--- src/rtl/sync_fifo_ctrl.sv ---
// sync_fifo_ctrl: single-clock FIFO with exact occupancy count, programmable thresholds and error pulses.
// Define FIFO_FWFT_EN for first-word-fall-through reads; the default build uses a registered read port.
module sync_fifo_ctrl #(
  parameter int DSIZE     = 8,
  parameter int ASIZE     = 4,
  parameter int AFULL_TH  = 14,
  parameter int AEMPTY_TH = 2
) (
  input  logic             clk,
  input  logic             rst,
  input  logic [DSIZE-1:0] wdata,
  input  logic             winc,
  input  logic             rinc,
  output logic [DSIZE-1:0] rdata,
  output logic             wfull,
  output logic             rempty,
  output logic             almost_full,
  output logic             almost_empty,
  output logic [ASIZE:0]   count,
  output logic             overflow,
  output logic             underflow
);

  localparam int DEPTH = 1 << ASIZE;
  localparam logic [ASIZE:0] AFULL_LVL  = (ASIZE+1)'(AFULL_TH);
  localparam logic [ASIZE:0] AEMPTY_LVL = (ASIZE+1)'(AEMPTY_TH);

  logic [DSIZE-1:0] mem [DEPTH];
  logic [ASIZE:0]   wptr;
  logic [ASIZE:0]   rptr;
  logic [ASIZE-1:0] waddr;
  logic [ASIZE-1:0] raddr;
  logic             wen;
  logic             ren;

  assign waddr = wptr[ASIZE-1:0];
  assign raddr = rptr[ASIZE-1:0];

  // The extra MSB on each pointer separates "same slot, full" from "same slot, empty".
  assign wfull        = (wptr[ASIZE] != rptr[ASIZE]) && (waddr == raddr);
  assign rempty       = (wptr == rptr);
  assign count        = wptr - rptr;
  assign almost_full  = (count >= AFULL_LVL);
  assign almost_empty = (count <= AEMPTY_LVL);

  assign wen = winc && !wfull;
  assign ren = rinc && !rempty;

  always_ff @(posedge clk) begin
    if (wen && !rst) begin
      mem[waddr] <= wdata;
    end
  end

  always_ff @(posedge clk) begin
    if (rst) begin
      wptr      <= '0;
      rptr      <= '0;
      overflow  <= 1'b0;
      underflow <= 1'b0;
    end else begin
      if (wen) begin
        wptr <= wptr + 1'b1;
      end
      if (ren) begin
        rptr <= rptr + 1'b1;
      end
      overflow  <= winc && wfull;
      underflow <= rinc && rempty;
    end
  end

`ifdef FIFO_FWFT_EN
  // Head word is always presented; forced to zero while empty so the output never shows stale data.
  assign rdata = rempty ? '0 : mem[raddr];
`else
  logic [DSIZE-1:0] rdata_q;

  always_ff @(posedge clk) begin
    if (rst) begin
      rdata_q <= '0;
    end else if (ren) begin
      rdata_q <= mem[raddr];
    end
  end

  assign rdata = rdata_q;
`endif

endmodule

--- config.mk ---
export PLATFORM = ihp-sg13g2
export DESIGN_NAME = sync_fifo_ctrl
export DESIGN_NICKNAME = d
export VERILOG_FILES = /design/src/rtl/sync_fifo_ctrl.sv
export SDC_FILE = /design/constraint.sdc
export NUM_CORES = 1
export LEC_CHECK = 0
export BUFFER_PORTS_ARGS = -buffer_cell sg13g2_buf_2
export CAP_MARGIN = 20
export CORE_MARGIN = 22
export CORE_UTILIZATION = 40
export CTS_BUF_LIST = sg13g2_buf_2
export CTS_CLUSTER_DIAMETER = 60
export CTS_CLUSTER_SIZE = 6
export DETAILED_ROUTE_END_ITERATION = 7
export SYNTH_ARGS = -nofsm -noshare
export SYNTH_HDL_FRONTEND = slang
export SYNTH_SLANG_ARGS = --single-unit
--- constraint.sdc ---
create_clock -name clk -period 1.5 [get_ports clk]
set_input_delay 0.15 -clock clk [delete_from_list [all_inputs] [get_ports clk]]
set_output_delay 0.15 -clock clk [all_outputs]
set_load 0.02 [all_outputs]
Word level (Yosys, flattened, before mapping)
Memory sizes are Yosys's and may differ from the RTL's. A register that Yosys moved wholly into a read port is not among the register bits.
Cells that the tools add are included.
{"block": "totals", "word_cells": 24, "latch_bits": 0, "ramBits": 128, "mem_count": 1, "inputBits": 12, "out_inout_bits": 19, "romBits": 0, "register_bits": 12}
{"block": "classes", "magnitude_cmp": 2, "n_reduce_logical": 9, "div_mod_pow": 0, "mux": 2, "bitwise_logic": 0, "shifts": 0, "addsub": 3, "n_eq_ne": 3, "multipliers": 0}
{"name": "mem", "depth": 16, "width": 8, "read_ports": 1, "rd_ports_with_merged_regs": 1, "write_ports": 1, "line": "28", "text": "logic [DSIZE-1:0] mem [DEPTH];"}
{"operator": "$add 5x1->5 const B", "count": 2}
{"operator": "$logic_and 1x1->1", "count": 6}
{"operator": "$eq 5x5->1", "count": 1}
{"operator": "$ge 5x4->1 const B", "count": 1}
{"operator": "$le 5x2->1 const B", "count": 1}
{"operator": "$sub 5x5->5", "count": 1}
{"operator": "$eq 4x4->1", "count": 1}
{"operator": "$logic_not 1->1", "count": 3}
{"operator": "$mux 1", "count": 2}
{"operator": "$ne 1x1->1", "count": 1}

Logic depth before layout (Yosys ltp)
Gate-level depths: netlist of the first run.
{"block": "logic_depth", "word_depth": 7, "depth_mapped": 8, "mapped_depth_nobuf": 6}

Worst setup path after synthesis of the first run
Ideal clock, no wire load.
{"block": "synth_path", "path_type": "reg-to-reg", "startpoint": "register rptr[0]", "endpoint": "memory mem[10][0]", "path_buffers": 2, "period_less_slack_ns": 1.374, "path_stages_with_launch": 9, "slack_ns": 0.126, "arrival_ns": 1.251, "required_ns": 1.378, "setup_ns": 0.122, "path_cell_list": "dfrbpq_1 buf_8 xor2_1 nor4_2 nand2_2 nand4_1 nor3_1 buf_4 mux2_1"}
{"block": "synth_between", "elab_chain_cells": 7}
{"element": "from (decl)", "line": "30", "text": "logic [ASIZE:0] rptr;"}
{"element": "from (signal assigned)", "line": "66", "text": "rptr <= rptr + 1'b1;"}
{"element": "$eq 4x4->1", "line": "40", "text": "assign wfull = (wptr[ASIZE] != rptr[ASIZE]) && (waddr == raddr);"}
{"element": "$logic_and 1x1->1", "line": "40"}
{"element": "$logic_not 1->1", "line": "46", "text": "assign wen = winc && !wfull;"}
{"element": "$logic_and 1x1->1", "line": "46"}
{"element": "$logic_and 1x1->1", "line": "50", "text": "if (wen && !rst) begin"}
{"element": "$mux 1", "line": "50"}
{"element": "$mux 1 (not written as such)", "line": "51", "text": "mem[waddr] <= wdata;"}
{"element": "to (decl)", "line": "28"}
Every way passes these cells.

Worst setup path after layout of the first run
{"block": "layout_path", "startpoint": "register rptr[0]", "endpoint": "output almost_empty"}
{"block": "layout_between", "elab_chain_cells": 2}
{"element": "$sub 5x5->5", "line": "42", "text": "assign count = wptr - rptr;"}
{"element": "$le 5x2->1", "line": "44", "text": "assign almost_empty = (count <= AEMPTY_LVL);"}
{"element": "to (decl)", "line": "18", "text": "output logic almost_empty,"}
Every way passes these cells.

==> results.md, run 1 <==
- Initial DRC count: 183
- Post-synth top area share: 55.5%
- Wire length per cell: 28.6 um
- Post-Syn Area: 13100 um2
- Worst R2R End: mem[6][7]$_DFFE_PP_
- Share of post-route cells with drive strength above 1: 16.7%
- Gpl congestion: 0.491
- RSZ-0062 raised after global routing: yes
- Setup ws final: -0.203 ns
- Max-cap violations: 0
- N_taps: 0
- Initial Utilization: 40.7%
- Worst slack at placement: 0.0221 ns
- Final worst path period need: 1.70 ns
- Top_reg_cell synth: dfrbpq_1
- Critical path type: reg -> out
- Hold WC Path Type: in -> reg
- FMAX: 587 MHz
- Compound-Gate Fraction of Synth Area: 3.83%
- Final HPWL DP: 17600 um
- Pins over their fanout limit: 1
- Rel. slew slack: 89.2%
- PortBufs: 30
- Final-report max-slew violation count: 0
- Seq/Total Area, Yosys: 55.5%
- Failing checks: fanout limit, setup timing
- Clk pwr share: 18.4%
- Depth of the most critical reg-to-reg path: 8
- Clock Pin Slew Worst Setup and Hold Paths: 0.07 ns
- Grt total ovfl: 0
- Largest area contributor in the netlist: dfrbpq_1
- Worst skew pair latency: 0.45 ns
- TritonCTS Sinks: 148
- Setup slack, reg-to-reg: 0.02 ns
- Hold Path Sink: wptr[4]$_SDFFE_PP0P_
- Cell Area, Placed: 14400 um2
- Via Count: 4901
- Max FO, Critical Path: 7
- FILL cells: 1798
- Pwr/cell area: 576 nW/um2
- Multi-input logic area: 5190 um2
- Layout area overhead: 19.3%
- Fin area: 15600 um2
- Worst setup SP type: flop
- Post-Syn Area per Cell: 23.7 um2
- # diodes: 0
- Final ANT Viol Nets: 0
- Worst R2R Start: rptr[0]$_SDFFE_PP0P_
- Via density: 5.85
- XOR/XNOR Fraction of Synth Area: 2.33%
- Switching share of power: 19.6%
- Syn. warnings: 1
- CTS Buf Count: 49
- Initial antenna violation count: 0
- Final setup viols: 7
- Unique cell type count in the Yosys netlist: 32
- Post-Route WL: 24000 um
- Yosys reg bits: 148
- Switching power: 0.00176 W
- Chip width: 225 um
- Worst Tran Pin Value: 0.271 ns
- Vias in the first global route: 5326
- Part of the cycle the worst path needs: 114%
- Pin count of the biggest net entering global routing: 17
- Internal power: 0.00722 W
- Worst vdd ir: 5730 uV
- TritonCTS clock tree: built
- Arrival time worst endpoint: 1.55 ns
- Hold-critical path depth: 3
- First-pass GRT wire length: 36600 um
- Leakage: 1110 nW
- Core box area: 32100 um2
- H-tree Lvls: 5
- Fin nets: 840
- Worst Setup End Kind: output port
- Status: finished, violations left
- Synth Instances: 551
- Hold wc startpoint: rst
- Multiplexer share of the synthesized area: 25.9%
- CTS Root Cell: buf_2
- Cell Rows: 47
- Setup_tns: -0.846 ns
- Remaining DRCs: 0
- Total GRT Usage: 6.30%
- Comb pwr share: 15.3%
- Final Skew: 0.0176 ns
- DR pass1 iterations: 4
- # IOs: 31
- Simple-Gate Fraction of Synth Area: 7.28%
- Die area: 50500 um2
- Die Ht: 225 um
- Seq pwr share: 66.2%
- Largest family of logic cells by synthesized area: multiplexers
- FF/Latch Area: 7260 um2
- Hold slack: 0.250 ns
- Final Hold Viols: 0
- Bufs on Longest Clock Path: 3
- Worst EP required: 1.35 ns
- Synth top area cells: dfrbpq_1 (55%), mux2_1 (19%), mux4_1 (7.0%), nand2b_1 (1.9%), a221oi_1 (1.9%)
cell usage after synthesis, types with 2 or more instances:
cell and number:
nor3_1 16, mux4_1 24, nand4_1 5, o21ai_1 20, nand2b_1 28, nand3_1 7
buf_4 14, nand2_1 10, xor2_1 10, inv_1 11, xnor2_1 11, a21oi_1 5
dfrbpq_1 148, and2_1 2, mux2_1 136, nor4_1 4, buf_8 4, buf_1 32
buf_2 8, nor2_1 24, nor2b_1 5, a221oi_1 17
registers in the layout, indices dropped and copies added (netlist names):
name and count:
underflow 1, rdata 8, overflow 1, wptr 5, rptr 5, mem 128
logic make-up (layout without fill, tap and decap cells):
kind of cell           after synthesis  after routing
AND/OR/NAND/NOR                    107            107
other                                1            148
buffers and inverters               70            210
multiplexers                       160            160
AO/OA/AOI/OAI                       44             44
XOR/XNOR                            21             21
flip-flops                         148            148
metrics by stage:
step                power, W  utilization [%]  instances
finish               0.00898             48.6        838
floorplan            0.00687                -        698
global route         0.00932             48.6        838
detailed placement   0.00724             45.0        744
global placement     0.00722             45.0        744
CTS                  0.00893             47.8        826
critical path, cell delays in order (launching register included):
cell      delay, ns
dfrbpq_2       0.22
buf_8          0.08
buf_8          0.08
nor2_1         0.10
nor2b_1        0.17
nor3_1         0.06
o21ai_1        0.11
o21ai_1        0.09
and3_1         0.12
buf_8          0.08
layer usage:
| layer | global-route usage [%] | up-vias | routed length (um) |
|---|---|---|---|
| Metal1 | - | 2507 | - |
| Metal2 | 15.4 | 2283 | 12500 |
| Metal3 | 10.3 | 111 | 10900 |
| Metal4 | 0.113 | 0 | 603 |
| Metal5 | 0 | - | 0 |
layout make-up:
class | count | area share (%)
clock buffers | 49 | 2.85
clock inverters | 12 | 0.419
inverters | 12 | 0.536
multi-input cells | 332 | 33.3
flip-flops and latches | 148 | 46.6
tie cells | 148 | 6.89
repair buffers | 137 | 9.43
power groups by stage:
stage | Clock, W | Combinational [W] | Sequential, W
after floorplan | 0 | 0.000859 | 0.00601
after global placement | 0 | 0.00119 | 0.00603
after detailed placement | 0 | 0.00121 | 0.00604
after CTS | 0.00168 | 0.00131 | 0.00595
after global routing | 0.00187 | 0.00150 | 0.00596
final | 0.00166 | 0.00138 | 0.00595
repair_timing:
action                     4_1_cts  5_1_grt
setup endpoints to repair        8      138
resized for setup               31       24
pin swaps                        8       10
setup buffers                   10       12
hold endpoints to repair        29        0
hold buffers                    11        0
cloned                           0        0
placed cells by master (no fill, tap or decap), drive strengths merged:
cell type	synthesis	final
nor3	16	16
and3	1	1
mux2	136	136
nand2	11	11
mux4	24	24
or2	1	1
nand3	7	7
or3	1	1
nor2	24	24
nand3b	1	1
tiehi	1	148
nand4	5	5
o21ai	20	20
a221oi	17	17
a21oi	6	6
nand2b	28	28
a21o	1	1
dfrbpq	148	148
xnor2	11	11
buf	58	175
inv	12	24
nor4	5	5
and2	2	2
dlygate4sd3	0	11
xor2	10	10
nor2b	5	5
worst max path at each step:
| stage | slack [ns] | cells past startpoint | end | from |
|---|---|---|---|---|
| floorplan | 0.13 | 8 | mem[10][0]$_DFFE_PP_ | rptr[0]$_SDFFE_PP0P_ |
| global placement | 0.03 | 6 | rdata[3]$_SDFFE_PP0P_ | rptr[3]$_SDFFE_PP0P_ |
| detailed placement | 0.02 | 8 | mem[12][7]$_DFFE_PP_ | rptr[3]$_SDFFE_PP0P_ |
| CTS | -0.16 | 8 | almost_full | rptr[0]$_SDFFE_PP0P_ |
| global route | -0.35 | 8 | almost_full | rptr[0]$_SDFFE_PP0P_ |
| finish | -0.20 | 9 | almost_empty | rptr[0]$_SDFFE_PP0P_ |
Power figures use the tool's default switching activity.
==> run 2: changes to the inputs <==
--- a/config.mk
+++ b/config.mk
@@ -13,6 +13,7 @@
 export CTS_CLUSTER_DIAMETER = 60
 export CTS_CLUSTER_SIZE = 6
 export DETAILED_ROUTE_END_ITERATION = 7
+export REMOVE_ABC_BUFFERS = 1
 export SYNTH_ARGS = -nofsm -noshare
 export SYNTH_HDL_FRONTEND = slang
 export SYNTH_SLANG_ARGS = --single-unit
==> results.md, run 2 (synthesized netlist as in run 1, its figures left out) <==
- Setup slack, reg-to-reg: 0.05 ns (was 0.02 ns)
- Hold wc startpoint: rinc (was rst)
- Worst R2R End: mem[15][6]$_DFFE_PP_ (was mem[6][7]$_DFFE_PP_)
- Max reg flops: 128 (unchanged)
- Arrival time worst endpoint: 1.57 ns (was 1.55 ns)
- Final Hold Viols: 0 (unchanged)
- Depth of the most critical reg-to-reg path: 9 (was 8)
- Wire length per cell: 29.2 um (was 28.6 um)
- Final setup viols: 5 (was 7)
- Worst Setup End Kind: output port (unchanged)
- Cell Rows: 47 (unchanged)
- Total GRT Usage: 6.43% (was 6.30%)
- Cell Area, Placed: 14500 um2 (was 14400 um2)
- Finished Layout Cells: 830 (was 838)
- Final HPWL DP: 17800 um (was 17600 um)
- Hold Path Sink: underflow$_SDFF_PP0_ (was wptr[4]$_SDFFE_PP0P_)
- Via density: 5.88 (was 5.85)
- Biggest register: mem (unchanged)
- Remaining DRCs: 0 (unchanged)
- Initial antenna violation count: 0 (unchanged)
- Fin area: 15600 um2 (about the same)
- Worst Tran Pin Value: 0.284 ns (was 0.271 ns)
- Clk pwr share: 18.4% (about the same)
- Via Count: 4879 (was 4901)
- N_taps: 0 (unchanged)
- Initial DRC count: 244 (was 183)
- Worst EP required: 1.35 ns (about the same)
- Pwr/cell area: 574 nW/um2 (was 576 nW/um2)
- Bufs on Longest Clock Path: 3 (unchanged)
- Failing checks: fanout limit, setup timing (unchanged)
- FMAX: 582 MHz (was 587 MHz)
- Setup_tns: -0.755 ns (was -0.846 ns)
- Hold-critical path depth: 4 (was 3)
- Setup ws final: -0.217 ns (was -0.203 ns)
- Rel. slew slack: 88.7% (was 89.2%)
- Comb pwr share: 14.8% (was 15.3%)
- FILL cells: 1794 (was 1798)
- First-pass GRT wire length: 37100 um (was 36600 um)
- H-tree Lvls: 5 (unchanged)
- Die Ht: 225 um (unchanged)
- Most frequent cells in the layout: tiehi (148), dfrbpq_1 (142), mux2_1 (136) (unchanged)
- Pin count of the biggest net entering global routing: 17 (unchanged)
- Inst Count DP: 743 (was 744)
- Share of post-route cells with drive strength above 1: 17.1% (was 16.7%)
- Pins over their fanout limit: 1 (unchanged)
- Gpl congestion: 0.513 (was 0.491)
- Initial Utilization: 40.7% (unchanged)
- Tot Pwr: 0.00893 W (was 0.00898 W)
- Multi-input logic area: 5170 um2 (was 5190 um2)
- Status: finished, violations left (unchanged)
- Vias in the first global route: 5241 (was 5326)
- Final Skew: 0.0186 ns (was 0.0176 ns)
- FF/Latch Area: 7260 um2 (unchanged)
- Chip width: 225 um (unchanged)
- Die area: 50500 um2 (unchanged)
- Clock Pin Slew Worst Setup and Hold Paths: 0.06 ns (was 0.07 ns)
- Core box area: 32100 um2 (unchanged)
- Setup crit start: wptr[0]$_SDFFE_PP0P_ (was rptr[0]$_SDFFE_PP0P_)
- Seq pwr share: 66.7% (was 66.2%)
- CTS Root Cell: buf_2 (unchanged)
- Worst setup SP type: flop (unchanged)
- Worst slack at placement: -0.113 ns (was 0.0221 ns)
- # IOs: 31 (unchanged)
- TritonCTS Sinks: 148 (unchanged)
- Switching power: 0.00173 W (was 0.00176 W)
- Fin nets: 832 (was 840)
- Final-report max-slew violation count: 0 (unchanged)
- Max FO, Critical Path: 5 (was 7)
- PortBufs: 30 (unchanged)
- # diodes: 0 (unchanged)
- RSZ-0062 raised after global routing: yes (unchanged)
- Grt total ovfl: 0 (unchanged)
- Most common cell after layout, fill and taps aside: tiehi (unchanged)
- Switching share of power: 19.4% (was 19.6%)
- Post-Route WL: 24200 um (was 24000 um)
- Hold WC Path Type: in -> reg (unchanged)
- CTS Buf Count: 49 (unchanged)
- Worst skew pair latency: 0.43 ns (was 0.45 ns)
- Worst R2R Start: wptr[0]$_SDFFE_PP0P_ (was rptr[0]$_SDFFE_PP0P_)
- Final worst path period need: 1.72 ns (was 1.70 ns)
- Critical path type: reg -> out (unchanged)
- Layout area overhead: 19.2% (was 19.3%)
- Max-cap violations: 0 (unchanged)
- Leakage: 1110 nW (about the same)
- Part of the cycle the worst path needs: 114% (about the same)
- Final ANT Viol Nets: 0 (unchanged)
- TritonCTS clock tree: built (unchanged)
- DR pass1 iterations: 4 (unchanged)
- Worst vdd ir: 5130 uV (was 5730 uV)
- Internal power: 0.00720 W (was 0.00722 W)
[run 2: final cells by class]
cell class | instances | share of cell area [%]
inverter | 12 | 0.548
timing repair buffer | 129 | 9.44
sequential | 148 | 46.6
clock inverter | 12 | 0.420
multi-input combinational | 332 | 33.2
tie | 148 | 6.90
clock buffer | 49 | 2.86
[run 2: power groups by stage]
stage / clock (W) / combinational (W) / sequential (W)
after floorplan: 0 / 0.000763 / 0.00605
after CTS: 0.00166 / 0.00127 / 0.00596
after global placement: 0 / 0.00116 / 0.00603
final: 0.00165 / 0.00132 / 0.00596
after detailed placement: 0 / 0.00117 / 0.00605
after global routing: 0.00186 / 0.00143 / 0.00598
[run 2: how the worst max path moves through the flow]
| stage | end | cells after the start |
|---|---|---|
| after global routing | almost_empty | 7 |
| final | almost_empty | 7 |
| after floorplan | mem[0][0]$_DFFE_PP_ | 6 |
| after global placement | rdata[5]$_SDFFE_PP0P_ | 7 |
| after CTS | almost_empty | 8 |
| after detailed placement | rdata[0]$_SDFFE_PP0P_ | 7 |
[run 2: layer usage]
metal   GRT usage [%]  wire [um]  vias to the layer above
Metal1              -          -                     2494
Metal2           15.7      12800                     2272
Metal3           10.4      10600                      113
Metal4          0.183        788                        0
Metal5              0          0                        -
[run 2: timing repair]
action	4_1_cts	5_1_grt
setup buffers	8	8
pin swaps	9	11
hold buffers	11	0
endpoints found under the hold margin	26	0
setup endpoints to repair	21	98
resized for setup	26	25
[run 2: per-stage QoR]
step / util (%) / hold slack, ns
detailed placement: 45.1 / 0.297
floorplan: - / 0.203
global route: 48.6 / 0.252
global placement: 45.1 / 0.301
finish: 48.6 / 0.296
CTS: 47.8 / 0.254
[run 2: critical path, cell delays in order, from the launching register on]
cell,delay (ns)
dfrbpq_2,0.21
nand2b_2,0.12
o21ai_1,0.18
a221oi_1,0.11
a21oi_1,0.11
xnor2_1,0.14
and3_1,0.18
buf_8,0.09
==> run 3: changes to the inputs <==
--- a/config.mk
+++ b/config.mk
@@ -5,6 +5,7 @@
 export SDC_FILE = /design/constraint.sdc
 export NUM_CORES = 1
 export LEC_CHECK = 0
+export ABC_AREA = 1
 export BUFFER_PORTS_ARGS = -buffer_cell sg13g2_buf_2
 export CAP_MARGIN = 20
 export CORE_MARGIN = 22
==> results.md, run 3 <==
- Worst EP required: 1.35 ns (about the same)
- Share of post-route cells with drive strength above 1: 21.7% (was 17.1%)
- Max FO, Critical Path: 6 (was 5)
- Gpl congestion: 0.483 (was 0.513)
- H-tree Lvls: 5 (unchanged)
- Yosys reg bits: 148 (unchanged)
- DR pass1 iterations: 4 (unchanged)
- Largest area contributor in the netlist: dfrbpq_1 (unchanged)
- Post-synth top area share: 46.5% (was 55.5%)
- Seq/Total Area, Yosys: 46.5% (was 55.5%)
- Core box area: 38800 um2 (was 32100 um2)
- CTS Buf Count: 49 (unchanged)
- # IOs: 31 (unchanged)
- Max-cap violations: 0 (unchanged)
- Hold WC Path Type: in -> reg (unchanged)
- Finished Layout Cells: 1339 (was 830)
- Final Hold Viols: 0 (unchanged)
- Synth top area cells: dfrbpq_1 (46%), nand3_1 (12%), nand2_1 (11%), nand2_2 (8.6%), buf_8 (3.9%) (was dfrbpq_1 (55%), mux2_1 (19%), mux4_1 (7.0%), nand2b_1 (1.9%), a221oi_1 (1.9%))
- Setup slack, reg-to-reg: 0 ns (was 0.05 ns)
- Post-Syn Area per Cell: 15.1 um2 (was 23.7 um2)
- Arrival time worst endpoint: 1.50 ns (was 1.57 ns)
- CP max-delay cell: dfrbpq_2 (unchanged)
- Most common cell in the netlist: nand2_1 (was dfrbpq_1)
- Fin util: 45.7% (was 48.6%)
- Worst setup SP type: flop (unchanged)
- Clock Pin Slew Worst Setup and Hold Paths: 0.06 ns (about the same)
- Final setup viols: 5 (unchanged)
- Cell Rows: 52 (was 47)
- Pwr/cell area: 489 nW/um2 (was 574 nW/um2)
- TritonCTS Sinks: 148 (unchanged)
- Metal4 WL: 923 um (was 788 um)
- Worst Tran Pin Value: 0.553 ns (was 0.284 ns)
- Bufs on Longest Clock Path: 3 (unchanged)
- CTS Root Cell: buf_2 (unchanged)
- # diodes: 0 (unchanged)
- Initial antenna violation count: 0 (unchanged)
- Worst Setup End Kind: output port (unchanged)
- Failing checks: fanout limit, setup timing (unchanged)
- Final HPWL DP: 24900 um (was 17800 um)
- First-pass GRT wire length: 50700 um (was 37100 um)
- Part of the cycle the worst path needs: 110% (was 114%)
- Worst skew pair latency: 0.46 ns (was 0.43 ns)
- Synth Instances: 1034 (was 551)
- Remaining DRCs: 0 (unchanged)
- Layout area overhead: 13.5% (was 19.2%)
- Critical path's top delay family: buffers and inverters (was compound AO/OA/AOI/OAI gates)
- FMAX: 607 MHz (was 582 MHz)
- Clk pwr share: 19.5% (was 18.4%)
- RSZ-0062 raised after global routing: yes (unchanged)
- Final-report max-slew violation count: 0 (unchanged)
- Critical path type: reg -> out (unchanged)
- Worst path max stage delay: 0.21 ns (about the same)
- Initial DRC count: 397 (was 244)
- Final worst path period need: 1.65 ns (was 1.72 ns)
- Most common cell after layout, fill and taps aside: nand2_1 (was tiehi)
- Vias in the first global route: 7556 (was 5241)
- TritonCTS clock tree: built (unchanged)
- Biggest register: mem (unchanged)
- Post-Syn Area: 15600 um2 (was 13100 um2)
- Grt total ovfl: 0 (unchanged)
- Comb pwr share: 13.7% (was 14.8%)
- Die area: 58300 um2 (was 50500 um2)
- Most frequent cells in the layout: nand2_1 (220), nand3_1 (198), tiehi (148) (was tiehi (148), dfrbpq_1 (142), mux2_1 (136))
- PortBufs: 30 (unchanged)
- Total GRT Usage: 7.60% (was 6.43%)
- Via Count: 7403 (was 4879)
- Setup ws final: -0.149 ns (was -0.217 ns)
- Switching share of power: 21.1% (was 19.4%)
- Leakage: 1390 nW (was 1110 nW)
- Syn. warnings: 1 (unchanged)
- Initial Utilization: 40.2% (was 40.7%)
- Status: finished, violations left (unchanged)
- Final Skew: 0.0225 ns (was 0.0186 ns)
- Rel. slew slack: 77.9% (was 88.7%)
- N_taps: 0 (unchanged)
- Metal3 routed WL: 15400 um (was 10600 um)
- Unique cell type count in the Yosys netlist: 23 (was 32)
- Via density: 5.53 (was 5.88)
- Final ANT Viol Nets: 0 (unchanged)
- Synth top cells by count: nand2_1 (226), nand3_1 (198), dfrbpq_1 (148), nand2_2 (123), a21oi_1 (46) (was dfrbpq_1 (148), mux2_1 (136), buf_1 (32), nand2b_1 (28))
- Cell Chain, Critical Path: buf_8, inv_2, nand2_2, a21oi_2, nor2_1, nor2_1, xnor2_1, buf_1, nand2_2, buf_8 (was nand2b_2, o21ai_1, a221oi_1, a21oi_1, xnor2_1, and3_1, buf_8)
- Switching power: 0.00183 W (was 0.00173 W)
- Fin nets: 1341 (was 832)
- Post-Route WL: 33200 um (was 24200 um)
- Internal power: 0.00683 W (was 0.00720 W)
- Wire length per cell: 24.8 um (was 29.2 um)
- Top_reg_cell synth: dfrbpq_1 (unchanged)
- Die Ht: 242 um (was 225 um)
- FILL cells: 2396 (was 1794)
- Max reg flops: 128 (unchanged)
- Pin count of the biggest net entering global routing: 17 (unchanged)
- Metal2 wire length: 16900 um (was 12800 um)
- Worst path bufs/invs: 4 (was 1)
- Worst vdd ir: 8040 uV (was 5130 uV)
- Inst Count DP: 1236 (was 743)
- Chip width: 242 um (was 225 um)
- Pins over their fanout limit: 1 (unchanged)
- Seq pwr share: 66.8% (was 66.7%)
## run 3: power groups by stage
stage | combinational (W) | clock (W) | sequential (W)
final | 0.00119 | 0.00169 | 0.00579
after detailed placement | 0.00107 | 0 | 0.00588
after CTS | 0.00114 | 0.00169 | 0.00579
after global routing | 0.00132 | 0.00188 | 0.00579
after global placement | 0.00105 | 0 | 0.00588
after floorplan | 0.000617 | 0 | 0.00589
## run 3: cell type report
class                   instances  area (um2)  area share, %
clock buffers                  49         445           2.51
clock inverters                12        65.3          0.369
inverters                      35         210           1.19
multi-input cells             753        6740           38.0
flip-flops and latches        148        7270           41.0
tie cells                     148        1070           6.06
repair buffers                194        1920           10.8
## run 3: worst min-delay path, cell delays in order
cell and delay (ns):
dlygate4sd3_1 0.36, buf_2 0.08, inv_1 0.04, nor3_1 0.04
## run 3: metal layers
metal	up-vias	GRT usage, %	part of all wire [%]
Metal1	3884	-	-
Metal2	3368	17.9	51
Metal3	149	12.9	46
Metal5	-	0	0.0090
Metal4	2	0.0752	2.8
## run 3: cell families after synthesis
kind of cell / after synthesis / share of synthesized area (%)
buffers and inverters: 132 / 10.5
AO/OA/AOI/OAI: 60 / 3.49
AND/OR/NAND/NOR: 680 / 38.3
other: 1 / 0.0465
XOR/XNOR: 13 / 1.21
flip-flops: 148 / 46.5
## run 3: final timing paths
path | to | startpoint | cells past startpoint
max | almost_full | wptr[0]$_SDFFE_PP0P_ | 10
min | underflow$_SDFF_PP0_ | rinc | 4
max reg2reg | mem[1][2]$_DFFE_PP_ | wptr[1]$_SDFFE_PP0P_ | 9
min reg2reg | mem[6][1]$_DFFE_PP_ | mem[6][1]$_DFFE_PP_ | 2
## run 3: repair_timing
action                                  in CTS  in global routing
hold buffers                                10                  1
endpoints found under the setup margin      34                124
cloned                                       0                  0
setup buffers                               15                 18
resized for setup                           33                 30
pin swaps                                    6                 18
endpoints found under the hold margin       25                  7
## run 3: through the flow
stage          total power [W]  area (um2)  hold slack, ns  TNS [ns]  setup slack, ns
2_1_floorplan          0.00650       15200           0.203    -46.10           -0.497
3_3_place_gp           0.00693       16500           0.282    -0.264           -0.101
3_5_place_dp           0.00695       16500           0.284    -0.384           -0.113
4_1_cts                0.00861       17400         0.00312    -0.198          -0.0670
5_1_grt                0.00899       17700           0.208     -2.23           -0.293
6_report               0.00867       17700           0.260    -0.406           -0.149
